## config.mk

```make
export PLATFORM = ihp-sg13g2
export DESIGN_NAME = seq_mantissa_mul
export DESIGN_NICKNAME = d
export VERILOG_FILES = /design/src/rtl/seq_mantissa_mul.sv
export SDC_FILE = /design/constraint.sdc
export NUM_CORES = 1
export LEC_CHECK = 0
export BUFFER_PORTS_ARGS = -buffer_cell sg13g2_buf_4
export CORE_MARGIN = 22
export CORE_UTILIZATION = 35
export CTS_CLUSTER_DIAMETER = 150
export DETAILED_ROUTE_END_ITERATION = 12
export PLACE_DENSITY = 0.57
export SETUP_SLACK_MARGIN = 0.2
export SLEW_MARGIN = 20
export SYNTH_ARGS = -nofsm -noshare
export SYNTH_HDL_FRONTEND = slang
export SYNTH_SLANG_ARGS = --single-unit
```

## constraint.sdc

```tcl
create_clock -name clk -period 3.45 [get_ports clk]
set_input_delay 0 -clock clk [delete_from_list [all_inputs] [get_ports clk]]
set_output_delay 0 -clock clk [all_outputs]
set_load 0.01 [all_outputs]
```

## src/rtl/seq_mantissa_mul.sv

```systemverilog
`default_nettype none
// ============================================================================
// Module      : seq_mantissa_mul
// Description : Iterative radix-2 shift-add unsigned multiplier producing the
//               2N-bit mantissa product for the FP multiply path. One
//               (N+1)-bit adder row, one multiplier bit consumed per clock.
// Revision    : 1.0 - initial release
// ============================================================================
module seq_mantissa_mul #(
  parameter int N = 24
) (
  input  logic           clk,
  input  logic           rst,
  input  logic           start,
  input  logic [N-1:0]   multiplicand,
  input  logic [N-1:0]   multiplier,
  output logic           busy,
  output logic           done,
  output logic [2*N-1:0] product
);

  localparam int CW = (N > 2) ? $clog2(N) : 1;
  localparam logic [CW-1:0] C_LAST = CW'(N - 1);

  typedef enum logic [1:0] {
    S_IDLE = 2'd0,
    S_RUN  = 2'd1,
    S_DONE = 2'd2
  } state_t;

  state_t         state_q, state_d;
  logic [N:0]     a_q, a_d;        // partial product high half, MSB holds the carry
  logic [N-1:0]   q_q, q_d;        // multiplier bits, shifted out LSB first
  logic [N-1:0]   m_q, m_d;        // captured multiplicand
  logic [CW-1:0]  count_q, count_d;
  logic [2*N-1:0] product_q, product_d;
  logic [N:0]     sum;

  // Next-state, datapath step and output decode.
  always_comb begin
    state_d   = state_q;
    a_d       = a_q;
    q_d       = q_q;
    m_d       = m_q;
    count_d   = count_q;
    product_d = product_q;
    sum       = a_q + (q_q[0] ? {1'b0, m_q} : {(N+1){1'b0}});

    case (state_q)
      S_IDLE: begin
        if (start) begin
          m_d     = multiplicand;
          q_d     = multiplier;
          a_d     = '0;
          count_d = '0;
          state_d = S_RUN;
        end
      end
      S_RUN: begin
        // {A,Q} <= {sum,Q} >> 1 ; the vacated MSB of A is zero.
        a_d     = {1'b0, sum[N:1]};
        q_d     = {sum[0], q_q[N-1:1]};
        count_d = count_q + CW'(1);
        if (count_q == C_LAST) begin
          // The last shift completes on this edge, so the product is taken
          // from the shifted value rather than the registered one.
          product_d = {sum, q_q[N-1:1]};
          state_d   = S_DONE;
        end
      end
      S_DONE: begin
        state_d = S_IDLE;
      end
      default: begin
        state_d = S_IDLE;
      end
    endcase
  end

  // State and datapath registers with synchronous reset.
  always_ff @(posedge clk) begin
    if (rst) begin
      state_q   <= S_IDLE;
      a_q       <= '0;
      q_q       <= '0;
      m_q       <= '0;
      count_q   <= '0;
      product_q <= '0;
    end else begin
      state_q   <= state_d;
      a_q       <= a_d;
      q_q       <= q_d;
      m_q       <= m_d;
      count_q   <= count_d;
      product_q <= product_d;
    end
  end

  assign busy    = (state_q != S_IDLE);
  assign done    = (state_q == S_DONE);
  assign product = product_q;

endmodule
`default_nettype wire
```

==> results of run 1 <==
==> cell families after synthesis <==
logic type / share of synthesized area [%]
simple gates: 26.43
xor+xnor: 3.805
mux: 0.1285
compound gates: 18.75
other cells: 0.05142
flops: 44.08
buf+inv: 6.761
==> power by group through the flow <==
stage	Sequential [uW]	Clock (uW)	Combinational, uW
after floorplan	2070	0	161
after global placement	2090	0	226
after CTS	2080	1960	265
after detailed placement	2090	0	228
after global routing	2080	2040	296
final	2080	1940	264
==> stage by stage <==
step	total power, uW	setup slack (ps)
floorplan	2236	1707
global placement	2318	1216
detailed placement	2320	1178
CTS	4303	1171
global route	4413	931.9
finish	4278	1196
==> metal layers <==
layer   routed length (um)  share of wire [%]  global-route usage [%]
Metal2               16560                 53                   16.88
Metal3               13940                 45                   11.29
Metal5                   0                  0                       0
Metal4                 631                2.0                       0
==> state kept, by name, indices dropped and copies added (netlist names) <==
| signal | flops |
|---|---|
| a_q | 24 |
| product | 48 |
| state_q | 2 |
| q_q | 24 |
| count_q | 5 |
| m_q | 24 |
==> synthesized netlist by cell type (5+ instances only) <==
library cell | number | area (um^2)
nand2b_1 | 50 | 453.6
a22oi_1 | 25 | 271.2
buf_1 | 89 | 645.9
nor2b_1 | 10 | 90.72
nand3b_1 | 5 | 63.50
a21oi_1 | 114 | 1034
or2_1 | 9 | 81.65
nand2_1 | 170 | 1234
and3_1 | 10 | 127.0
inv_1 | 22 | 119.8
a221oi_1 | 10 | 145.2
dfrbpq_1 | 127 | 6222
nor2_1 | 76 | 551.6
o21ai_1 | 112 | 1016
a21o_1 | 13 | 165.1
and2_1 | 26 | 235.9
xnor2_1 | 23 | 333.8
xor2_1 | 14 | 203.2
nand4_1 | 11 | 119.8
nand3_1 | 32 | 290.3
nor3_1 | 28 | 254.0
==> worst max-delay path, delay by kind of cell, from the launching register on <==
family / cells / cell delay (ps)
buffers and inverters: 2 / 370
xor gates and xnor gates: 1 / 150
and+or+nand+nor: 3 / 460
DFF: 1 / 240
AOI/OAI and AO/OA: 5 / 900
==> final cells by class <==
cell class              instances  area, um^2
flip-flops and latches        127        6222
multi-input cells             756        6933
clock inverters                 1       5.443
repair buffers                240        2912
clock buffers                  49        1504
inverters                      22       119.8
fillers                      2419       20820
tie cells                     127       921.7
==> repair_timing <==
item                      4_1_cts  5_1_grt
setup buffers                   0        0
hold buffers                   49        0
hold endpoints to repair       65        0
==> how the worst min path moves through the flow <==
| stage | from | to | slack, ps |
|---|---|---|---|
| 2_1_floorplan | multiplicand[0] | m_q[0] | 110 |
| 4_1_cts | start | m_q[11] | 10 |
| 6_report | start | count_q[2] | 20 |
| 3_3_place_gp | rst | product[13] | 160 |
| 5_1_grt | start | count_q[2] | 40 |
| 3_5_place_dp | rst | product[13] | 170 |
==> reports/qor.yml, run 1 <==
outcome:
  status: "complete, but fails checks"
  violations: "max-fanout violations"
floorplan:
  fp-row-count: 52
  ios: 101
  core_um2: 39440
  dieArea_um2: 59940
  initial_core_util_pct: 35.79
  tap_cells: 0
  fp.dieH_um: 244.8
  die_w_um: 244.8
placed_design:
  place_area_um2: 16310
  io_buffers: 100
  dp.cells: 1223
  place_congestion: 0.5089
  place_hpwl_um: 24240
global_route:
  grt_max_degree: 17
  grt_pass1_vias: 7752
  antenna_found_initial: 0
  track_usage_pct: 6.897
  grt_overflow: 0
  grt_pass1_wl_um: 49550
clock_tree:
  cts_tree: "done"
  path_clk_slew_ps: 30
  cts_buffer_depth: 3
  htreeDepth: 5
  clkLatencyLatePin_ps: 370
  cts_resized: 0
  cts_buffers: 49
  cts.sinks: 127
  cts-root-buf: "buf_8"
power:
  pwr-share-clk_pct: 45.3
  seq_power_share_pct: 48.5
  power_density_nw_per_um2: 229.8
  p_sw_share_pct: 17.18
  p_comb_share_pct: 6.2
  p_leak_uw: 1.405
  power_switching_uw: 735.1
  internal-power_uw: 3542
  irDropWorstVdd_uv: 5047
setup_path:
  arrival_ps: 2500
  cp-end-kind: "register"
  cp_max_fo: 8
  r2r.worst_path.cells: 11
  cp-startpoint: "q_q[0]"
  critPathMaxStageDelay_ps: 280
  crit_end: "product[43]"
  r2r_slack_ps: 1200
  worstReg2RegStart: "q_q[0]"
  cp_common_cell: "o21ai_1"
  critical_path_class: "reg -> reg"
  crit_chain: "inv_1, a221oi_1, and3_1, and4_1, nor3_2, o21ai_1, buf_1, a21oi_2, o21ai_1, xnor2_1, a21oi_1"
  crit_slowest_cell: "a221oi_1"
  required_ps: 3690
  timing.rr.end: "product[43]"
  worstSetupStartpointType: "register"
final_layout:
  layout_commonest_cell: "nand2_1"
  antenna_cells: 0
  drive_above_1_share_pct: 11.65
  syn2layout_area_growth_pct: 31.89
  final_cell_mix: "170 x nand2_1, 127 x dfrbpq_1, 127 x tiehi"
  fin_util_pct: 47.21
  finalNetCount: 1374
  final_area_um2: 18620
  fin_cells: 1322
synth:
  syn-cell-area_um2: 14120
  synth_area_per_cell_um2: 14.02
  yosys_register_bits: 127
  synth_cells: 1007
  ys_seq_area_share_pct: 44.08
  yosysWarnings: 1
  synthFlopType: "dfrbpq_1"
  yosys.cell_types.count: 32
sta:
  worst-slew-pin-transition_ps: 524.5
  setup_viol: 0
  slew_headroom_pct: 79.08
  timing.final.crit_share_pct: 65.35
  fmax_mhz: 443.6
  fin_crit_ps: 2254
  rsz0062_at_grt: "false"
  hold_violations: 0
  drv_fanout: 1
  fin_tns_setup_ps: 0
  drv_slew: 0
  hold_slack_ps: 21.85
  finalClockSkew_ps: 7.062
detailed_routing:
  drt_iter0_drc: 300
  via_count: 7390
  drcViolationCount: 0
  routed_wl_um: 31130
  vias_per_cell: 5.590
  wl_per_cell_um: 23.54
  drtPass1Iterations: 5
  postRouteAntennaNets: 0
min_path:
  hp-class: "in -> reg"
  min_delay_path_depth: 3
job:
  maxCapViolations: 0
(Power assumes the default switching activity.)
==> run 2, diff against run 1 <==
==> constraint.sdc (replaced) <==
create_clock -name clk -period 2.09 [get_ports clk]
set_input_delay 0 -clock clk [delete_from_list [all_inputs] [get_ports clk]]
set_output_delay 0 -clock clk [all_outputs]
set_load 0.01 [all_outputs]
==> run 2 against run 1 <==
Effect of this change:
- the run still ends with max-fanout violations unresolved
- first-iteration DRC count shrank 6.0%
- count of clock-buffer cells in the layout is the same
- routed wire length grew 1.8%
- maximum frequency grew 22%
- via count grew 3.7%
- core utilization grew 0.93 points
- die area is the same
- critical path type unchanged
- largest power group unchanged
- highest routed layer is now Metal5
==> reports/qor.yml, run 2 (synthesis results as in run 1) <==
floorplan:
  initial_core_util_pct: 35.79  # unchanged
  fp.dieH_um: 244.8  # unchanged
  tap_cells: 0  # unchanged
  core_um2: 39440  # unchanged
  ios: 101  # unchanged
  dieArea_um2: 59940  # unchanged
  fp-row-count: 52  # unchanged
  die_w_um: 244.8  # unchanged
detailed_routing:
  wl_per_cell_um: 23.20  # -1.4%
  drt_iter0_drc: 282  # -6.0%
  routed_wl_um: 31670  # +1.8%
  postRouteAntennaNets: 0  # unchanged
  drtPass1Iterations: 4  # -1
  vias_per_cell: 5.615  # +0.44%
  drcViolationCount: 0  # unchanged
  via_count: 7664  # +3.7%
final_layout:
  fin_cells: 1365  # +3.3%
  largest_register_ffs: 48  # unchanged
  syn2layout_area_growth_pct: 34.50
  drive_above_1_share_pct: 13.26  # +1.6 points
  nFillCells: 2397  # -0.91%
  antenna_cells: 0  # unchanged
  fin_util_pct: 48.14  # +0.93 points
  finalNetCount: 1417  # +3.1%
  final_cell_mix: "170 x nand2_1, 127 x tiehi, 123 x buf_1"
  layout_commonest_cell: "nand2_1"
clock_tree:
  cts_tree: "done"
  path_clk_slew_ps: 20  # about the same
  cts_buffers: 49  # unchanged
  clkLatencyLatePin_ps: 370  # about the same
  cts.sinks: 127  # unchanged
  cts_buffer_depth: 3  # unchanged
  htreeDepth: 5  # unchanged
  cts-root-buf: "buf_8"
setup_path:
  critical_path_class: "reg -> reg"
  cp_max_fo: 5  # -3
  required_ps: 2330  # -1360 ps
  arrival_ps: 2080  # -420 ps
  worstSetupStartpointType: "register"
  cp-end-kind: "register"
sta:
  worst-slew-pin-transition_ps: 416.8  # -107.7 ps
  fmax_mhz: 542.5  # +22%
  setup_viol: 0  # unchanged
  hold_slack_ps: 17.23  # -4.622 ps
  timing.final.crit_share_pct: 88.20  # +23 points
  drv_fanout: 1  # unchanged
  hold_violations: 0  # unchanged
  fin_tns_setup_ps: 0  # unchanged
  drv_slew: 0  # unchanged
  fin_crit_ps: 1843  # -411.0 ps
  finalClockSkew_ps: 4.137  # -2.924 ps
  slew_headroom_pct: 83.38  # +4.3 points
  rsz0062_at_grt: "true"
global_route:
  grt_pass1_vias: 7888  # +1.8%
  track_usage_pct: 6.967  # +0.070 points
  grt_max_degree: 17  # unchanged
  antenna_found_initial: 0  # unchanged
  grt_overflow: 0  # unchanged
  grt_pass1_wl_um: 49980  # +0.86%
power:
  power_density_nw_per_um2: 372.0  # +62%
  p_leak_uw: 1.382  # -1.6%
  power_uw: 7062  # +65%
  irDropWorstVdd_uv: 9442  # +87%
outcome:
  violations: "max-fanout violations"
  status: "complete, but fails checks"
placed_design:
  dp.cells: 1231  # +0.65%
  place_congestion: 0.5086  # about the same
  io_buffers: 100  # unchanged
  place_hpwl_um: 24190  # -0.22%
job:
  maxCapViolations: 0  # unchanged
min_path:
  hp-class: "in -> reg"
==> run 2: final cells by class <==
class	instances	area (um^2)	share of cell area, %
multi-input combinational	756	6949	36.60
sequential	127	6242	32.87
timing repair buffer	283	3244	17.09
clock buffer	49	1504	7.922
tie	127	921.7	4.855
inverter	22	119.8	0.6307
clock inverter	1	5.443	0.02867
==> run 2: where the power goes <==
group	internal, uW	switching (uW)
logic	205	240
registers	3380	46.5
clock network	2270	921
==> run 2: path summary, 6_finish.rpt <==
path / from / slack [ps] / depth (start not counted) / endpoint
max reg2reg: m_q[11] / 250 / 12 / product[43]
min: multiplier[0] / 20 / 4 / q_q[0]
max: m_q[11] / 250 / 12 / product[43]
min reg2reg: product[5] / 300 / 2 / product[5]
==> run 2: metal layers <==
| layer | global-route usage (%) | up-vias | part of all wire, % | wire, um |
|---|---|---|---|---|
| Metal4 | 0.1436 | 2 | 2.0 | 637 |
| Metal3 | 11.21 | 132 | 44 | 14010 |
| Metal2 | 17.16 | 3444 | 54 | 16990 |
| Metal5 | 0 | - | 0.082 | 26 |
| Metal1 | - | 4086 | - | - |
==> run 2: what timing repair did <==
action,4_1_cts,5_1_grt
endpoints found under the setup margin,13,22
pin swaps,6,28
setup buffers,6,29
hold buffers,49,0
endpoints found under the hold margin,58,0
gates resized for setup,6,14
==> run 2: worst max-delay path, stage by stage (launching register included) <==
cell and delay (ps):
dfrbpq_2 210, nand2_1 70, a221oi_1 140, buf_2 120
and3_1 130, and4_2 210, nor3_2 50, o21ai_1 160
buf_2 140, a21oi_2 60, o21ai_1 200, xnor2_1 150
a21oi_1 90
==> run 2: per-stage QoR <==
step           cell area, um^2  worst slack (ps)
6_report                 18990             246.6
3_5_place_dp             16370             105.9
2_1_floorplan            15030             347.3
3_3_place_gp             16370             144.8
4_1_cts                  18740             201.4
5_1_grt                  18990             128.0
==> run 3, diff against run 2 <==
--- a/config.mk
+++ b/config.mk
@@ -6,11 +6,11 @@
 export NUM_CORES = 1
 export LEC_CHECK = 0
 export BUFFER_PORTS_ARGS = -buffer_cell sg13g2_buf_4
+export CORE_ASPECT_RATIO = 2
 export CORE_MARGIN = 22
 export CORE_UTILIZATION = 35
 export CTS_CLUSTER_DIAMETER = 150
 export DETAILED_ROUTE_END_ITERATION = 12
-export PLACE_DENSITY = 0.57
 export SETUP_SLACK_MARGIN = 0.2
 export SLEW_MARGIN = 20
 export SYNTH_ARGS = -nofsm -noshare
==> constraint.sdc (replaced) <==
create_clock -name clk -period 2.4 [get_ports clk]
set_input_delay 0 -clock clk [delete_from_list [all_inputs] [get_ports clk]]
set_output_delay 0 -clock clk [all_outputs]
set_load 0.01 [all_outputs]
==> run 3 against run 2 <==
Effect of this change:
- the run still ends with max-fanout violations unresolved
- clock power up 23%
- routed wire length up 1.6%
- power increased by 2.9%
- first-iteration DRC count increased by 21%
- non-clock buffer count shrank 49
- via count down 0.61%
- largest power group is now the clock network
- final area rose by 1.1%
- die area rose by 1.8%
- maximum frequency down 8.6%
- clock skew is 2.4 ps higher
- count of clock-buffer cells in the layout is the same
==> reports/qor.yml, run 3 (synthesis results as in run 1) <==
outcome:
  status: "complete, but fails checks"
  violations: "max-fanout violations"
floorplan:
  initial_core_util_pct: 35.64  # -0.15 points
  dieArea_um2: 61010  # +1.8%
  fp-row-count: 74  # +42%
  die_w_um: 186.0  # -24%
  ios: 101  # unchanged
  core_um2: 39610  # +0.43%
  fp.dieH_um: 328.0  # +34%
  tap_cells: 0  # unchanged
detailed_routing:
  vias_per_cell: 5.788  # +3.1%
  routed_wl_um: 32170  # +1.6%
  wl_per_cell_um: 24.44  # +5.3%
  via_count: 7617  # -0.61%
  postRouteAntennaNets: 0  # unchanged
  drtPass1Iterations: 4  # unchanged
  drcViolationCount: 0  # unchanged
  drt_iter0_drc: 342  # +21%
clock_tree:
  htreeDepth: 5  # unchanged
  cts-root-buf: "buf_16"
  cts_buffers: 49  # unchanged
  path_clk_slew_ps: 20  # about the same
  cts_buffer_depth: 3  # unchanged
  cts_resized: 0  # -6
  cts.sinks: 127  # unchanged
  cts_tree: "done"
  clkLatencyLatePin_ps: 290  # -80 ps
placed_design:
  place_hpwl_um: 25460  # +5.3%
  pre_cts_ws_ps: 267.0  # +161.1 ps
  place_area_um2: 16350  # -0.17%
  place_congestion: 0.5190  # +2.0%
  io_buffers: 100  # unchanged
sta:
  setup_viol: 0  # unchanged
  fmax_mhz: 495.8  # -8.6%
  timing.final.crit_share_pct: 84.04  # -4.2 points
  fin_crit_ps: 2017  # +173.6 ps
  finalClockSkew_ps: 6.538  # +2.401 ps
  fin_tns_setup_ps: 0  # unchanged
  worst-slew-pin-transition_ps: 421.2  # +4.398 ps
  rsz0062_at_grt: "false"
  timing.final.ws_setup_ps: 383.0  # +136.4 ps
  drv_fanout: 1  # unchanged
  slew_headroom_pct: 83.20  # -0.18 points
  drv_slew: 0  # unchanged
  hold_violations: 0  # unchanged
final_layout:
  layout_commonest_cell: "nand2_1"
  final_cell_mix: "170 x nand2_1, 127 x dfrbpq_1, 127 x tiehi"
  antenna_cells: 0  # unchanged
  drive_above_1_share_pct: 11.85  # -1.4 points
  syn2layout_area_growth_pct: 35.96
  finalNetCount: 1368  # -3.5%
  final_area_um2: 19190  # +1.1%
  largest_register_ffs: 48  # unchanged
setup_path:
  critical_path_class: "reg -> reg"
  arrival_ps: 2160  # +80 ps
  worstSetupStartpointType: "register"
  cp-end-kind: "register"
  required_ps: 2550  # +220 ps
  cp_max_fo: 8  # +3
global_route:
  grt_pass1_wl_um: 50050  # +0.16%
  grt_overflow: 0  # unchanged
  antenna_found_initial: 0  # unchanged
  grt_pass1_vias: 7487  # -5.1%
  grt_max_degree: 17  # unchanged
  track_usage_pct: 7.229  # +0.26 points
power:
  power_uw: 7270  # +2.9%
  power_switching_uw: 1206  # about the same
  internal-power_uw: 6062  # +3.6%
  p_leak_uw: 1.396  # +0.97%
  seq_power_share_pct: 41.1  # -7.5 points
  pwr-share-clk_pct: 53.8  # +8.7 points
  p_comb_share_pct: 5.1  # -1.2 points
  p_sw_share_pct: 16.59  # -0.50 points
  power_density_nw_per_um2: 378.8  # +1.8%
  irDropWorstVdd_uv: 5723  # -39%
min_path:
  hp-class: "in -> reg"
job:
  maxCapViolations: 0  # unchanged
run 3: cell count changes in the layout (fill, tap and decap cells not counted), moves of 10 or more:
cell	previous run	this run
buf_8	33	0
dlygate4sd3_1	49	37
buf_16	16	49
dfrbpq_2	11	0
buf_1	123	95
buf_2	11	1
dfrbpq_1	116	127
run 3: power groups by stage:
stage	sequential, uW	combinational (uW)	clock [uW]
2_1_floorplan	2980	231	0
3_3_place_gp	3010	326	0
3_5_place_dp	3010	329	0
4_1_cts	2990	370	3950
5_1_grt	3000	413	4060
6_report	2990	371	3910
run 3: worst paths after layout:
kind | startpoint | end | slack (ps) | cells past startpoint
min reg2reg | product[6] | product[6] | 300 | 2
max reg2reg | a_q[11] | a_q[19] | 380 | 11
min | multiplier[1] | q_q[1] | 30 | 4
max | a_q[11] | a_q[19] | 380 | 11
run 3: layout make-up:
type / count / area (um^2)
Multi-Input combinational cell: 756 / 6933
Clock buffer: 49 / 2223
Timing Repair Buffer: 234 / 2769
Tie cell: 127 / 921.7
Inverter: 22 / 119.8
Clock inverter: 1 / 5.443
Fill cell: 2390 / 20420
Sequential cell: 127 / 6222
run 3: stage by stage:
stage          hold slack [ps]  std cells  util (%)
2_1_floorplan            105.8       1133         -
3_3_place_gp             155.0       1228     41.27
3_5_place_dp             156.1       1228     41.27
4_1_cts                 0.4823       1315     48.42
5_1_grt                  2.117       1316     48.46
6_report                 26.77       1316     48.46
run 3: critical path, stage by stage, from the launching register on:
cell,delay (ps)
dfrbpq_1,250
nand2_1,80
a221oi_1,250
and3_1,180
and4_1,250
nor3_2,70
o21ai_1,110
buf_4,140
a21oi_2,70
o21ai_1,200
xnor2_1,150
o21ai_1,120
run 3: layer usage:
layer   GRT usage [%]  wire length (um)
Metal3          9.790             12270
Metal4         0.3219              1665
Metal5              0                32
Metal2          19.92             18200
run 3: what timing repair did:
action                                  in CTS  in global routing
endpoints found under the setup margin       0                 14
hold endpoints to repair                    38                  0
setup buffers                                0                  1
hold buffers                                37                  0
